--- src/rtl/dmem_arbiter.sv ---
`default_nettype none
// ============================================================================
// Module   : dmem_arbiter
// Purpose  : Shares a single-port data memory between the pipeline MEM stage
//            (cpu, requester 0) and a loader/DMA port (dma, requester 1).
//            Grants are combinational, with round-robin on ties and a bounded
//            DMA lock burst. Byte enables come from the store option, and
//            misaligned stores are suppressed and flagged. Read data is
//            registered and returned one cycle after the grant.
// Ports    : clock, reset_n           - clock / async active-low reset
//            cpu_* / dma_*            - request side (req, we, sop, addr, wdata)
//            dma_lock                 - DMA asks for back-to-back grants
//            *_gnt                    - combinational grant
//            *_rvalid/*_rdata/*_err   - one-cycle-later response
//            mem_addr/din/be/we       - memory request, zero when idle
//            mem_dout                 - combinational memory read word
// Revision : 1.0 - initial release
// ============================================================================
module dmem_arbiter #(
  parameter int MAX_BURST = 4
) (
  input  logic        clock,
  input  logic        reset_n,
  input  logic        cpu_req,
  input  logic        cpu_we,
  input  logic [1:0]  cpu_sop,
  input  logic [31:0] cpu_addr,
  input  logic [31:0] cpu_wdata,
  input  logic        dma_req,
  input  logic        dma_we,
  input  logic [1:0]  dma_sop,
  input  logic [31:0] dma_addr,
  input  logic [31:0] dma_wdata,
  input  logic        dma_lock,
  output logic        cpu_gnt,
  output logic        dma_gnt,
  output logic        cpu_rvalid,
  output logic        dma_rvalid,
  output logic [31:0] cpu_rdata,
  output logic [31:0] dma_rdata,
  output logic        cpu_err,
  output logic        dma_err,
  output logic [31:0] mem_addr,
  output logic [31:0] mem_din,
  output logic [3:0]  mem_be,
  output logic        mem_we,
  input  logic [31:0] mem_dout
);

  localparam logic [0:0] LAST_CPU    = 1'b0;
  localparam logic [0:0] LAST_DMA    = 1'b1;
  localparam logic [3:0] BURST_LIMIT = 4'(MAX_BURST);

  logic [0:0]  last_grant;
  logic [3:0]  burst_cnt;
  logic        cpu_v_q;
  logic        dma_v_q;
  logic [31:0] rdata_q;
  logic        err_q;

  logic        granted;
  logic        sel_we;
  logic [1:0]  sel_sop;
  logic [31:0] sel_addr;
  logic [31:0] sel_wdata;
  logic        is_store;
  logic        misaligned;
  logic [3:0]  sop_be;

  // Grant selection. Gated by reset_n so every output reads 0 while the
  // block is held in reset, even if requesters keep their lines high.
  always_comb begin
    cpu_gnt = 1'b0;
    dma_gnt = 1'b0;
    if (reset_n) begin
      if (cpu_req && dma_req) begin
        if (dma_lock && (last_grant == LAST_DMA) && (burst_cnt < BURST_LIMIT)) begin
          dma_gnt = 1'b1;
        end else if (last_grant == LAST_DMA) begin
          cpu_gnt = 1'b1;
        end else begin
          dma_gnt = 1'b1;
        end
      end else if (cpu_req) begin
        cpu_gnt = 1'b1;
      end else if (dma_req) begin
        dma_gnt = 1'b1;
      end
    end
  end

  assign granted = cpu_gnt | dma_gnt;

  // Request mux; all fields fall to zero when nobody is granted.
  always_comb begin
    sel_we    = 1'b0;
    sel_sop   = 2'b00;
    sel_addr  = 32'h0;
    sel_wdata = 32'h0;
    if (cpu_gnt) begin
      sel_we    = cpu_we;
      sel_sop   = cpu_sop;
      sel_addr  = cpu_addr;
      sel_wdata = cpu_wdata;
    end else if (dma_gnt) begin
      sel_we    = dma_we;
      sel_sop   = dma_sop;
      sel_addr  = dma_addr;
      sel_wdata = dma_wdata;
    end
  end

  always_comb begin
    case (sel_sop)
      2'b01:   sop_be = 4'b0001;
      2'b10:   sop_be = 4'b0011;
      default: sop_be = 4'b1111;  // word, and the reserved code reads a full word
    endcase
  end

  // The reserved store option behaves as a load: no write, no error.
  assign is_store   = sel_we & (sel_sop != 2'b11);
  assign misaligned = is_store &
                      (((sel_sop == 2'b10) & sel_addr[0]) |
                       ((sel_sop == 2'b00) & (sel_addr[1:0] != 2'b00)));

  assign mem_addr = sel_addr;
  assign mem_din  = sel_wdata;
  assign mem_be   = granted ? sop_be : 4'b0000;
  assign mem_we   = granted & is_store & ~misaligned;

  always_ff @(posedge clock or negedge reset_n) begin
    if (!reset_n) begin
      last_grant <= LAST_DMA;
      burst_cnt  <= 4'd0;
      cpu_v_q    <= 1'b0;
      dma_v_q    <= 1'b0;
      rdata_q    <= 32'h0;
      err_q      <= 1'b0;
    end else begin
      if (cpu_gnt) begin
        last_grant <= LAST_CPU;
      end else if (dma_gnt) begin
        last_grant <= LAST_DMA;
      end

      if (dma_gnt && dma_lock) begin
        if (burst_cnt < BURST_LIMIT) begin
          burst_cnt <= burst_cnt + 4'd1;
        end
      end else begin
        burst_cnt <= 4'd0;
      end

      cpu_v_q <= cpu_gnt;
      dma_v_q <= dma_gnt;
      // Read-before-write: a store returns the word as it was before commit.
      rdata_q <= (granted && !misaligned) ? mem_dout : 32'h0;
      err_q   <= misaligned;
    end
  end

  assign cpu_rvalid = cpu_v_q;
  assign dma_rvalid = dma_v_q;
  assign cpu_rdata  = cpu_v_q ? rdata_q : 32'h0;
  assign dma_rdata  = dma_v_q ? rdata_q : 32'h0;
  assign cpu_err    = cpu_v_q & err_q;
  assign dma_err    = dma_v_q & err_q;

endmodule
`default_nettype wire
--- config.mk ---
export PLATFORM = ihp-sg13g2
export DESIGN_NAME = dmem_arbiter
export DESIGN_NICKNAME = d
export VERILOG_FILES = /design/src/rtl/dmem_arbiter.sv
export SDC_FILE = /design/constraint.sdc
export NUM_CORES = 1
export LEC_CHECK = 0
export ABC_AREA = 1
export ABC_CLOCK_PERIOD_IN_PS = 1100
export CORE_MARGIN = 25
export CORE_UTILIZATION = 58
export CTS_BUF_LIST = sg13g2_buf_8 sg13g2_buf_16
export DETAILED_ROUTE_END_ITERATION = 6
export DONT_BUFFER_PORTS = 1
export PLACE_DENSITY_LB_ADDON = 0.15
export SYNTH_ARGS = -nofsm -noshare
export SYNTH_HDL_FRONTEND = slang
export SYNTH_SLANG_ARGS = --single-unit
--- constraint.sdc ---
create_clock -name clock -period 1.1 [get_ports clock]
set_input_delay 0.11 -clock clock [delete_from_list [all_inputs] [get_ports clock]]
set_output_delay 0.11 -clock clock [all_outputs]
set_load 0.05 [all_outputs]
==> summary.md, run 1 <==
| Metric | Value |
|---|---|
| Status | aborted with a tool error |
| Failing step | global routing |
| Run Error | [ERROR DPL-0038] Utilization greater than 100%, impossible to legalize |
| Worst_ep grt | mem_be[2] |
| Number of buffers created by CTS | 9 |
| Synthesized cell area | approximately 0.0052 mm2 |
| CTS Sinks | 40 |
| Largest net degree at the start of global routing | 43 |
| Number of port buffers | 0 |
| Gpl congestion | around 0.72 |
| Register bit total from synthesis | 40 |
| Register area share after synthesis | between 30% and 40% |
| Synth area leaders | dfrbpq_1 38%, nand2_1 19%, inv_1 15% |
| Die Width | 145 um |
| Avg Inst Size Synth | approximately 11 um2 |
| Synth top area share | 37.6% |
| Ys Warns | 1 |
| HPWL after DPL | 19.0 mm |
| Cell taking the most area after synthesis | dfrbpq_1 |
| Worst ep type | top-level output |
| # IOs | 310 |
| Count of hold-fix buffers inserted at cts | 0 |
| Synth unique cells | 17 |
| Initial core utilization | 61.1% |
| FP Rows | 24 |
| Clk root buf | buf_8 |
| Die height | 145 um |
| H-tree Lvls | 3 |
| Mapped Cells | 469 |
| Syn Nets | 640 |
| Clk buf depth | 2 |
## Yosys cell counts, drive strengths merged
cell type and instances:
a21oi 4, o21ai 66, nand3 4, a22oi 1, nor2b 36, nor2 4, buf 27, dfrbpq 40
inv 141, nor3 2, nand2 144
## through the flow
step                instances  setup slack [ps]  area [um2]
floorplan                 469              -226        5280
global placement          589             -85.1        7280
detailed placement        589              -204        7280
CTS                       617              -237        7980
## cell families after synthesis
family                 count (synthesis)  synth area share (%)
buffers and inverters                168                  19.5
flip-flops                            40                  37.6
AO/OA/AOI/OAI                         71                  12.4
AND/OR/NAND/NOR                      190                  30.5
## what timing repair did
action / CTS
endpoints found under the setup margin: 102
resized for setup: 58
setup buffers: 21
pin swaps: 12
==> run 2, diff against run 1 <==
--- a/config.mk
+++ b/config.mk
@@ -6,10 +6,9 @@
 export NUM_CORES = 1
 export LEC_CHECK = 0
 export ABC_AREA = 1
-export ABC_CLOCK_PERIOD_IN_PS = 1100
+export ABC_CLOCK_PERIOD_IN_PS = 1400
 export CORE_MARGIN = 25
-export CORE_UTILIZATION = 58
-export CTS_BUF_LIST = sg13g2_buf_8 sg13g2_buf_16
+export CORE_UTILIZATION = 40
 export DETAILED_ROUTE_END_ITERATION = 6
 export DONT_BUFFER_PORTS = 1
 export PLACE_DENSITY_LB_ADDON = 0.15
==> constraint.sdc (replaced) <==
create_clock -name clock -period 1.4 [get_ports clock]
set_input_delay 0.14 -clock clock [delete_from_list [all_inputs] [get_ports clock]]
set_output_delay 0.14 -clock clock [all_outputs]
set_load 0.05 [all_outputs]
==> run 2 against run 1 <==
The flow now finishes, with violations (setup timing). Synthesized cell count unchanged. Area after synthesis unchanged.
==> summary.md, run 2 <==
| Metric | Value |
|---|---|
| CP max FO | 8 |
| Status | complete, but fails checks (was aborted with a tool error) |
| Synth area leaders | dfrbpq_1 38%, nand2_1 19%, inv_1 15% (unchanged) |
| GRT busiest layer | Metal2 |
| Worst reg2reg path endpoint | rdata_q[31] |
| Max-fanout violation count | 0 |
| R2R Path Start | burst_cnt[3] |
| Clk pwr share | 14.6% |
| Post-synth top flop | dfrbpq_1 (unchanged) |
| Number of port buffers | 0 (unchanged) |
| Final setup violation count | 26 |
| Final wirelength | 20.3 mm |
| Max Fclk | 680 MHz |
| First drt pass iteration count | 4 |
| Lkg Pwr | 355 nW |
| Crit path max-delay family | buffers and inverters |
| Total gr overflow | 0 |
| Period Utilization, post-route | 105% |
| Fin crit period | between 1000 and 1500 ps |
| Comb pwr share | 34.0% |
| HPWL after DPL | 17.5 mm (was 19.0 mm) |
| Relative slew slack | 90.2% |
| List of most frequent post-synthesis cells | 140 x inv_1, 139 x nand2_1, 66 x o21ai_1 (unchanged) |
| Tap cells | 0 |
| Clock Skews | 5.01 ps |
| XOR/XNOR share of the synthesized area | 0% (unchanged) |
| Synth unique cells | 17 (unchanged) |
| Mapped Cells | 469 (unchanged) |
| Fin. Hold Viols | 0 |
| Final Worst Setup Slack | -70.6 ps |
| H-tree Lvls | 3 (unchanged) |
| Unrepaired setup endpoints after global routing | yes |
| Reg power frac | 51.4% |
| Top reg by flops | rdata_q |
| Cell Pwr Density | 387 mW/mm2 |
| Worst path cell trace | nor2_2, nand2_2, nand2_2, nand2_2, nand2_2, buf_1, buf_8, buf_2, o21ai_1, buf_8 |
| Register bit total from synthesis | 40 (unchanged) |
| Hold Path Class | in2async |
| Total Routing Usage GR | 9.76% |
| Clk buf depth | 2 (unchanged) |
| Vias in the first global route | 3208 |
| Metal3 Usage GRT | roughly 17% |
| Area grow syn2layout | 58.7% |
| Syn Nets | 640 (unchanged) |
| Max reg flops | 32 |
| Crit-path most repeated cell | nand2_2 |
| Synthesized cell area | 0.00521 mm2 (unchanged) |
| Area occupied by multi-input gates | 0.00231 mm2 |
| Number of buffers created by CTS | 9 (unchanged) |
| Via count | roughly 3100 |
| CTS Sinks | 40 (unchanged) |
| Largest stage delay, worst path | 190 ps |
| Total negative slack | -936 ps |
| Clk slew on worst S/H paths | roughly 40 ps |
| Largest family of logic cells by synthesized area | simple AND/OR/NAND/NOR gates (unchanged) |
| CP Class | reg2out |
| Failing checks | setup timing |
| Post-DRT Antenna Nets | 0 |
| Gpl congestion | 0.682 (was 0.720) |
| Most common cell after layout, fill and taps aside | inv_1 |
| Fill count | 596 |
| Critical path's slowest cell | dfrbpq_1 |
| Initial antenna violation count | 0 |
| Register area share after synthesis | 37.6% (unchanged) |
| Top Registers | rdata_q (32), burst_cnt (4) |
| Synth top area share | 37.6% (unchanged) |
| Worst skew pair latency | 230 ps |
| Total power | 0.00320 W |
| Flop2flop setup slack | 90 ps |
| Setup crit end kind | output pin |
| Core area | around 0.012 mm2 |
| Die Width | 164 um (was 145 um) |
| Cell taking the most area after synthesis | dfrbpq_1 (unchanged) |
| CTS tree | built |
| Share of cells above drive strength 1 | 27.5% |
| Initial core utilization | 42.0% (was 61.1%) |
| Slew Limit Fails | 0 |
| Ys Warns | 1 (unchanged) |
| Mux share of post-synthesis cell area | 0% (unchanged) |
| CP required | 1260 ps |
| Average wire per standard cell | 33.1 um |
| Die Area | 0.0269 mm2 |
| Compound-Gate Fraction of Synth Area | 12.4% (unchanged) |
| Register area | 0.00196 mm2 |
| Die height | 164 um (was 145 um) |
| FP Rows | 29 (was 24) |
| Net Sw Power | between 0.0008 and 0.0009 W |
| GR Layer Usage Metal2 | around 23% |
| Max VDD drop | 6290 uV |
| R2R depth | 14 |
| Worst Path Arrival | 1330 ps |
| DRT iter0 DRCs | 206 |
| Core Util, Final | 66.6% |
| Vias per cell | 5.11 |
| Switch share | 26.6% |
| Largest net degree at the start of global routing | 43 |
| Max cap viols | 0 |
| Worst Setup Start Kind | register |
| Int Pwr | 0.00235 W |
| Worst Max-Slew Pin Slew | 247 ps |
| DRC | 0 |
| Commonest cells after routing, fill and taps aside | 138 x inv_1, 122 x nand2_1, 66 x o21ai_1 |
| Avg Inst Size Synth | 11.1 um2 (unchanged) |
| Number of diodes | 0 |
| Final nets | 788 |
| Clk root buf | buf_4 (was buf_8) |
| # IOs | 310 (unchanged) |
| WP buf/inv | 4 |
| Simple-gate portion of the synthesized area | 30.5% (unchanged) |
| Most common cell in the netlist | inv_1 (unchanged) |
| First-pass GRT wire length | 27.1 mm |
| Metal4 Resource Use GR | 0.136% |
## run 2: cell families after synthesis
family                 count (synthesis)
AO/OA/AOI/OAI                         71
flip-flops                            40
buffers and inverters                168
AND/OR/NAND/NOR                      190
## run 2: metrics by stage
step / worst slack (ps) / std cells / hold slack, ps / cell area, um2
3_3_place_gp: 47.5 / 553 / 233 / 6780
4_1_cts: -44.8 / 595 / 0.0824 / 7600
5_1_grt: -171 / 615 / 10.8 / 8270
6_report: -70.6 / 615 / 13.9 / 8270
2_1_floorplan: 18.2 / 469 / 230 / 5230
3_5_place_dp: -6.70 / 553 / 232 / 6780
## run 2: worst register-to-register path: stages (launching register included)
cell	delay [ps]
dfrbpq_1	190
nor2_2	80
nand2_2	60
nand3_1	70
nand2_2	80
inv_4	60
buf_1	80
buf_1	70
a21oi_2	60
nand2_2	40
nand3_1	110
nand2_2	60
buf_8	110
buf_2	90
nor2b_1	30
## run 2: per-layer routing
| layer | vias to the layer above | wire length [um] |
|---|---|---|
| Metal5 | - | 0 |
| Metal2 | 1424 | 9940 |
| Metal3 | 60 | 10000 |
| Metal4 | 0 | 400 |
| Metal1 | 1660 | - |
## run 2: worst max path at each step
| stage | start | endpoint | slack (ps) | cells past startpoint |
|---|---|---|---|---|
| final | burst_cnt[3] | mem_addr[6] | -70 | 10 |
| after floorplan | burst_cnt[2] | mem_be[3] | 20 | 10 |
| after global routing | burst_cnt[3] | mem_be[2] | -170 | 11 |
| after global placement | burst_cnt[2] | mem_addr[10] | 50 | 10 |
| after CTS | burst_cnt[3] | mem_addr[3] | -40 | 10 |
| after detailed placement | burst_cnt[2] | mem_addr[7] | -7 | 10 |
## run 2: power groups by stage
stage / Sequential [W] / Combinational, W / Clock, W
3_3_place_gp: 0.00166 / 0.000888 / 0
5_1_grt: 0.00165 / 0.00114 / 0.000521
6_report: 0.00165 / 0.00109 / 0.000466
2_1_floorplan: 0.00166 / 0.000550 / 0
3_5_place_dp: 0.00166 / 0.000897 / 0
4_1_cts: 0.00164 / 0.000982 / 0.000479
## run 2: final cells by class
type / count / share of cell area [%]
clock buffers: 9 / 1.58
inverters: 141 / 9.39
repair buffers: 164 / 37.4
flip-flops and latches: 40 / 23.7
multi-input cells: 261 / 28.0
## run 2: what timing repair did
action | 4_1_cts | 5_1_grt
gates resized for setup | 44 | 38
setup buffers | 11 | 12
pin swaps | 5 | 5
endpoints found under the setup margin | 58 | 97
endpoints found under the hold margin | 22 | 10
hold buffers | 22 | 10
Note: power is estimated with default switching activity, not from simulation.
==> run 3, diff against run 2 <==
--- a/config.mk
+++ b/config.mk
@@ -5,7 +5,6 @@
 export SDC_FILE = /design/constraint.sdc
 export NUM_CORES = 1
 export LEC_CHECK = 0
-export ABC_AREA = 1
 export ABC_CLOCK_PERIOD_IN_PS = 1400
 export CORE_MARGIN = 25
 export CORE_UTILIZATION = 40
==> run 3 against run 2 <==
Synthesized cell count shrank 19%. Highest routed layer is now Metal5. Utilization grew 7.7 points. Sequential share of layout area shrank 0.80 points. The run still ends with setup timing unresolved. Maximum frequency shrank 3.8%. Global-route usage grew 0.60 points. Largest cell class unchanged. Worst hold slack gained 5.5 ps. Critical path type unchanged. Critical path depth shrank 1.
==> summary.md, run 3 <==
| Metric | Value |
|---|---|
| Relative slew slack | 85.4% (was 90.2%) |
| CP max FO | 5 (was 8) |
| Initial antenna violation count | 0 (unchanged) |
| Register area | 0.00196 mm2 (about the same) |
| Unrepaired setup endpoints after global routing | yes (unchanged) |
| Number of diodes | 0 (unchanged) |
| Stages on worst setup path | 9 (was 10) |
| First drt pass iteration count | 4 (unchanged) |
| Worst skew pair latency | 220 ps (was 230 ps) |
| Max reg flops | 32 (unchanged) |
| First-pass GRT wire length | 28.3 mm (was 27.1 mm) |
| Max Fclk | 654 MHz (was 680 MHz) |
| Synth unique cells | 22 (was 17) |
| HPWL after DPL | 16.9 mm (was 17.5 mm) |
| Worst Setup Start Kind | register (unchanged) |
| Crit path max-delay family | compound AO/OA/AOI/OAI gates (was buffers and inverters) |
| R2R depth | 10 (was 14) |
| Largest stage delay, worst path | 190 ps (about the same) |
| Register bit total from synthesis | 40 (unchanged) |
| Max-fanout violation count | 0 (unchanged) |
| Gpl congestion | 0.664 (was 0.682) |
| Share of cells above drive strength 1 | 34.5% (was 27.5%) |
| Die Width | 160 um (was 164 um) |
| List of most frequent post-synthesis cells | 72 x and2_1, 70 x inv_1, 64 x a22oi_1 (was 140 x inv_1, 139 x nand2_1, 66 x o21ai_1) |
| Lkg Pwr | 308 nW (was 355 nW) |
| Net Sw Power | 0.000933 W (was 0.000850 W) |
| Worst path cell trace | nor2_2, a221oi_1, buf_2, buf_1, and2_1, o21ai_1, a21o_1, a21oi_2, buf_8 (was nor2_2, nand2_2, nand2_2, nand2_2, nand2_2, buf_1, buf_8, buf_2, o21ai_1, buf_8) |
| Number of port buffers | 0 (unchanged) |
| Tap cells | 0 (unchanged) |
| Worst Path Arrival | 1390 ps (was 1330 ps) |
| Die Area | 0.0255 mm2 (was 0.0269 mm2) |
| Vias per cell | 6.05 (was 5.11) |
| Clk root buf | buf_4 (unchanged) |
| Clk pwr share | 14.2% (was 14.6%) |
| DRC | 0 (unchanged) |
| Initial core utilization | 41.7% (was 42.0%) |
| Syn Nets | 550 (was 640) |
| Via count | 3195 (was 3144) |
| Vias in the first global route | 3137 (was 3208) |
| Largest net degree at the start of global routing | 47 (was 43) |
| Clk slew on worst S/H paths | 40 ps (about the same) |
| Total power | 0.00339 W (was 0.00320 W) |
| Switch share | 27.5% (was 26.6%) |
| FP Rows | 28 (was 29) |
| Total gr overflow | 0 (unchanged) |
| Worst Max-Slew Pin Slew | 367 ps (was 247 ps) |
| Final nets | 701 (was 788) |
| Clock Skews | 7.92 ps (was 5.01 ps) |
| Mapped Cells | 379 (was 469) |
| Synth top area share | 40.7% (was 37.6%) |
| Total negative slack | -3260 ps (was -936 ps) |
| Most common cell in the netlist | and2_1 (was inv_1) |
| Fill count | 473 (was 596) |
| Finished Cell Area | 0.00857 mm2 (was 0.00827 mm2) |
| Clk buf depth | 2 (unchanged) |
| Avg Inst Size Synth | 12.7 um2 (was 11.1 um2) |
| Die height | 160 um (was 164 um) |
| DRT iter0 DRCs | 208 (was 206) |
| Fin. Hold Viols | 0 (unchanged) |
| Period Utilization, post-route | 109% (was 105%) |
| Fin crit period | 1530 ps (was 1470 ps) |
| H-tree Lvls | 3 (unchanged) |
| Synthesized cell area | 0.00481 mm2 (was 0.00521 mm2) |
| Reg power frac | 48.2% (was 51.4%) |
| Area after DPL | 0.00657 mm2 (was 0.00678 mm2) |
| Top reg by flops | rdata_q (unchanged) |
| Register area share after synthesis | 40.7% (was 37.6%) |
| Cell taking the most area after synthesis | dfrbpq_1 (unchanged) |
| Top Registers | rdata_q (32), burst_cnt (4) (unchanged) |
| Average wire per standard cell | 40.8 um (was 33.1 um) |
| Status | complete, but fails checks (unchanged) |
| Number of buffers created by CTS | 9 (unchanged) |
| Final setup violation count | 78 (was 26) |
| Commonest cells after routing, fill and taps aside | 81 x buf_8, 70 x and2_1, 64 x a22oi_1 (was 138 x inv_1, 122 x nand2_1, 66 x o21ai_1) |
| CTS Sinks | 40 (unchanged) |
| Area occupied by multi-input gates | 0.00234 mm2 (was 0.00231 mm2) |
| Most common cell after layout, fill and taps aside | buf_8 (was inv_1) |
| Failing checks | setup timing (unchanged) |
| Max cap viols | 0 (unchanged) |
| CP Class | reg2out (unchanged) |
| Post-synth top flop | dfrbpq_1 (unchanged) |
| Total Routing Usage GR | 10.4% (was 9.76%) |
| Post-place setup slack | -59.3 ps (was -6.70 ps) |
| Final Worst Setup Slack | -129 ps (was -70.6 ps) |
| CTS tree | built (unchanged) |
| Core area | 0.0115 mm2 (was 0.0124 mm2) |
| Max VDD drop | 5530 uV (was 6290 uV) |
| Setup crit end kind | output pin (unchanged) |
| Synth area leaders | dfrbpq_1 41%, a22oi_1 14%, and2_1 14% (was dfrbpq_1 38%, nand2_1 19%, inv_1 15%) |
| Comb pwr share | 37.6% (was 34.0%) |
| Post-DRT Antenna Nets | 0 (unchanged) |
| WP buf/inv | 3 (was 4) |
| Ys Warns | 1 (unchanged) |
| CP required | 1260 ps (about the same) |
| Flop2flop setup slack | -70 ps (was 90 ps) |
| Slew Limit Fails | 0 (unchanged) |
| Final wirelength | 21.6 mm (was 20.3 mm) |
| # IOs | 310 (unchanged) |
| Critical path's slowest cell | dfrbpq_2 (was dfrbpq_1) |
| Int Pwr | 0.00246 W (was 0.00235 W) |
| Area grow syn2layout | 78.1% (was 58.7%) |
| Cell Pwr Density | 396 mW/mm2 (was 387 mW/mm2) |
| Hold Path Class | in2async (unchanged) |
-- run 3: power by group through the flow --
stage	clock network (W)	logic, W	registers, W
after detailed placement	0	0.000985	0.00165
after CTS	0.000494	0.00115	0.00163
final	0.000480	0.00128	0.00163
after floorplan	0	0.000554	0.00165
after global placement	0	0.000982	0.00165
after global routing	0.000535	0.00133	0.00164
-- run 3: area by class of cell --
type                            count  area share [%]
Sequential cell                    40            22.9
Timing Repair Buffer              171            43.2
Inverter                           70            5.08
Clock buffer                        9            1.52
Multi-Input combinational cell    238            27.3
-- run 3: cell families after synthesis --
| family | Yosys count | synth area share (%) |
|---|---|---|
| buffers and inverters | 101 | 13.8 |
| flip-flops | 40 | 40.7 |
| XOR/XNOR | 3 | 0.905 |
| AND/OR/NAND/NOR | 158 | 27.2 |
| AO/OA/AOI/OAI | 77 | 17.3 |
-- run 3: stage by stage --
step	util (%)	hold slack, ps	instances
3_3_place_gp	56.9	224	459
3_5_place_dp	56.9	225	459
2_1_floorplan	-	222	379
4_1_cts	67.9	2.15	515
5_1_grt	74.3	2.76	528
6_report	74.3	19.4	528
-- run 3: worst paths after layout --
| check | start | to |
|---|---|---|
| worst max-delay path | burst_cnt[2] | mem_we |
| worst min-delay path | reset_n | rdata_q[14] |
| worst max register to register | burst_cnt[2] | rdata_q[8] |
| worst min register to register | burst_cnt[1] | burst_cnt[2] |
| max in group asynchronous | reset_n | rdata_q[24] |
| min in group clock | mem_dout[25] | rdata_q[25] |
-- run 3: repair_timing --
| action | CTS | global route |
|---|---|---|
| resized for setup | 67 | 81 |
| setup buffers | 19 | 13 |
| hold buffers | 29 | 2 |
| endpoints found under the hold margin | 29 | 2 |
| setup endpoints to repair | 101 | 101 |
| pin swaps | 54 | 72 |
-- run 3: routing by layer --
layer / part of all wire, % / vias up / global-route usage, % / wire length, um
Metal5: 0.13 / - / 0.0412 / 27
Metal4: 3.0 / 2 / 0.279 / 651
Metal3: 44 / 105 / 16.1 / 9410
Metal2: 53 / 1556 / 26.1 / 11500
Metal1: - / 1532 / - / -
==> run 4, diff against run 3 <==
==> constraint.sdc (replaced) <==
create_clock -name clock -period 1.4 [get_ports clock]
set_input_delay 0.07 -clock clock [delete_from_list [all_inputs] [get_ports clock]]
set_output_delay 0.07 -clock clock [all_outputs]
set_load 0.05 [all_outputs]
==> run 4 against run 3 <==
The flow still finishes with violations (setup timing). Final area rose by 0.74%. Via count is 0.63% lower. Combinational power hardly changed. Worst hold slack improved by 110 ps. Maximum frequency is 4.1% higher. Worst setup slack better by 61 ps. Critical endpoint is now mem_din[17]. Largest power group unchanged. Highest routed layer is now Metal4.
==> summary.md, run 4 (synthesized netlist as in run 3, its figures left out) <==
| Metric | Value |
|---|---|
| # IOs | 310 (unchanged) |
| Vias per cell | 5.83 (was 6.05) |
| Top reg by flops | rdata_q (unchanged) |
| Crit-path most repeated cell | buf_8 |
| HPWL after DPL | 17.2 mm (was 16.9 mm) |
| Final cell count without fillers | 545 (was 528) |
| DRT iter0 DRCs | 225 (was 208) |
| Largest net degree at the start of global routing | 41 (was 47) |
| Die Width | 160 um (unchanged) |
| Max Fclk | 681 MHz (was 654 MHz) |
| FP Rows | 28 (unchanged) |
| Die height | 160 um (unchanged) |
| Die Area | 0.0255 mm2 (unchanged) |
| Register area | 0.00196 mm2 (unchanged) |
| Hold Worst Slack | 130 ps (was 19.4 ps) |
| Number of port buffers | 0 (unchanged) |
| Final Worst Setup Slack | -68.3 ps (was -129 ps) |
| Largest stage delay, worst path | 200 ps (was 190 ps) |
| DR WL Metal4 | 614 um (was 651 um) |
| Fin crit period | 1470 ps (was 1530 ps) |
| CP max FO | 6 (was 5) |
| Core Util, Final | 74.8% (was 74.3%) |
| Final wirelength | 21.6 mm (about the same) |
| Metal2 Wirelength | 11.6 mm (was 11.5 mm) |
| GRT busiest layer | Metal2 (unchanged) |
| First-pass GRT wire length | 28.4 mm (was 28.3 mm) |
| Max-fanout violation count | 0 (unchanged) |
| H-tree Lvls | 3 (unchanged) |
| Clk root buf | buf_4 (unchanged) |
| Fill count | 460 (was 473) |
| Most common cell after layout, fill and taps aside | buf_8 (unchanged) |
| Commonest cells after routing, fill and taps aside | 91 x buf_8, 71 x and2_1, 65 x inv_1 (was 81 x buf_8, 70 x and2_1, 64 x a22oi_1) |
| Share of cells above drive strength 1 | 31.4% (was 34.5%) |
| Period Utilization, post-route | 105% (was 109%) |
| Core area | 0.0115 mm2 (unchanged) |
| Area grow syn2layout | 79.4% (was 78.1%) |
| Initial antenna violation count | 0 (unchanged) |
| Tap cells | 0 (unchanged) |
| Lkg Pwr | 304 nW (was 308 nW) |
| First drt pass iteration count | 4 (unchanged) |
| Metal3 Usage GRT | 16.2% (was 16.1%) |
| Setup crit end kind | output pin (unchanged) |
| Post-place setup slack | -44.6 ps (was -59.3 ps) |
| Top Registers | rdata_q (32), burst_cnt (4) (unchanged) |
| Unrepaired setup endpoints after global routing | yes (unchanged) |
| Worst Path Arrival | 1400 ps (was 1390 ps) |
| Clk buf depth | 2 (unchanged) |
| CP required | 1330 ps (was 1260 ps) |
| Initial core utilization | 41.7% (unchanged) |
| Final setup violation count | 25 (was 78) |
| CTS tree | built (unchanged) |
| CTS Sinks | 40 (unchanged) |
| Clock Skews | 7.05 ps (was 7.92 ps) |
| Area occupied by multi-input gates | 0.00233 mm2 (was 0.00234 mm2) |
| Max VDD drop | 5190 uV (was 5530 uV) |
| Slew Limit Fails | 0 (unchanged) |
| DRC | 0 (unchanged) |
| Average wire per standard cell | 39.6 um (was 40.8 um) |
| Failing checks | setup timing (unchanged) |
| CP Class | reg2out (unchanged) |
| Status | complete, but fails checks (unchanged) |
| Worst skew pair latency | 220 ps (about the same) |
| Max cap viols | 0 (unchanged) |
| Post-DRT Antenna Nets | 0 (unchanged) |
| Crit path max-delay family | buffers and inverters (was compound AO/OA/AOI/OAI gates) |
| Hold Path Class | in2reg (was in2async) |
| Cell Pwr Density | 393 mW/mm2 (was 396 mW/mm2) |
| Vias in the first global route | 3201 (was 3137) |
| Metal4 Resource Use GR | 0% (was 0.279%) |
| Relative slew slack | 88.4% (was 85.4%) |
| Placed cells | 469 (was 459) |
| Gpl congestion | 0.655 (was 0.664) |
| Total Routing Usage GR | 10.4% (about the same) |
| Number of buffers created by CTS | 9 (unchanged) |
| Number of diodes | 0 (unchanged) |
| Total gr overflow | 0 (unchanged) |
| Worst Setup Start Kind | register (unchanged) |
| GR Layer Usage Metal2 | 26.5% (was 26.1%) |
| Via count | 3175 (was 3195) |
| Total power | 0.00339 W (about the same) |
| Clk slew on worst S/H paths | 40 ps (about the same) |
| Worst path cell trace | nor2_2, buf_2, a22oi_1, nor2_2, buf_8, buf_8, buf_16, buf_8, a22oi_1, inv_1, buf_8 (was nor2_2, a221oi_1, buf_2, buf_1, and2_1, o21ai_1, a21o_1, a21oi_2, buf_8) |
| Worst Max-Slew Pin Slew | 290 ps (was 367 ps) |
| WP buf/inv | 7 (was 3) |
| Final nets | 718 (was 701) |
| Metal3 WL | 9.36 mm (was 9.41 mm) |
| Max reg flops | 32 (unchanged) |
| Fin. Hold Viols | 0 (unchanged) |
| Critical path's slowest cell | dfrbpq_2 (unchanged) |
==> run 4: cell types whose count changed in the layout (fill, tap and decap cells not counted), moves of 5 or more <==
cell,previous run,this run
inv_1,56,65
buf_16,22,17
buf_8,81,91
buf_1,26,38
inv_4,5,0
==> run 4: power by group <==
group          internal [W]  switching [W]
clock network      0.000235       0.000235
registers           0.00161      0.0000216
logic              0.000613       0.000674
==> run 4: final cells by class <==
class                   count  area share, %
inverters                  70           4.52
repair buffers            188           44.3
multi-input cells         238           26.9
flip-flops and latches     40           22.7
clock buffers               9           1.51
==> run 4: timing repair <==
item / in CTS / in global routing
endpoints found under the hold margin: 76 / 0
endpoints found under the setup margin: 87 / 101
pin swaps: 35 / 73
gates cloned: 0 / 0
resized for setup: 64 / 75
setup buffers: 11 / 18
hold buffers: 34 / 0
==> run 4: final timing paths <==
path                            slack (ps)    startpoint  depth (start not counted)           end
worst max-delay path                   -70  burst_cnt[3]                         11   mem_din[17]
worst min-delay path                   130       reset_n                          3         err_q
worst max register to register          50  burst_cnt[3]                         10    rdata_q[2]
worst min register to register         320  burst_cnt[1]                          2  burst_cnt[2]
max in group asynchronous              300       reset_n                          4    rdata_q[0]
min in group asynchronous              510       reset_n                          2  burst_cnt[2]
==> run 4: metrics by stage <==
step           cell area (um2)  setup TNS, ps
2_1_floorplan             4820              0
3_3_place_gp              6590           -126
3_5_place_dp              6590           -649
4_1_cts                   7690          -1700
5_1_grt                   8630          -7230
6_report                  8630           -607
==> run 4: routing by layer <==
layer	part of all wire [%]	vias to the layer above
Metal5	0	-
Metal4	2.8	0
Metal3	43	82
Metal2	54	1522
Metal1	-	1571
==> run 4: worst register-to-register path, stage by stage (launching register included) <==
cell and delay [ps]:
dfrbpq_2 200, nor2_2 40, a221oi_1 190, buf_2 150, and2_1 90, o21ai_1 80
a221oi_1 140, buf_2 130, buf_8 100, buf_16 80, nor2_2 30
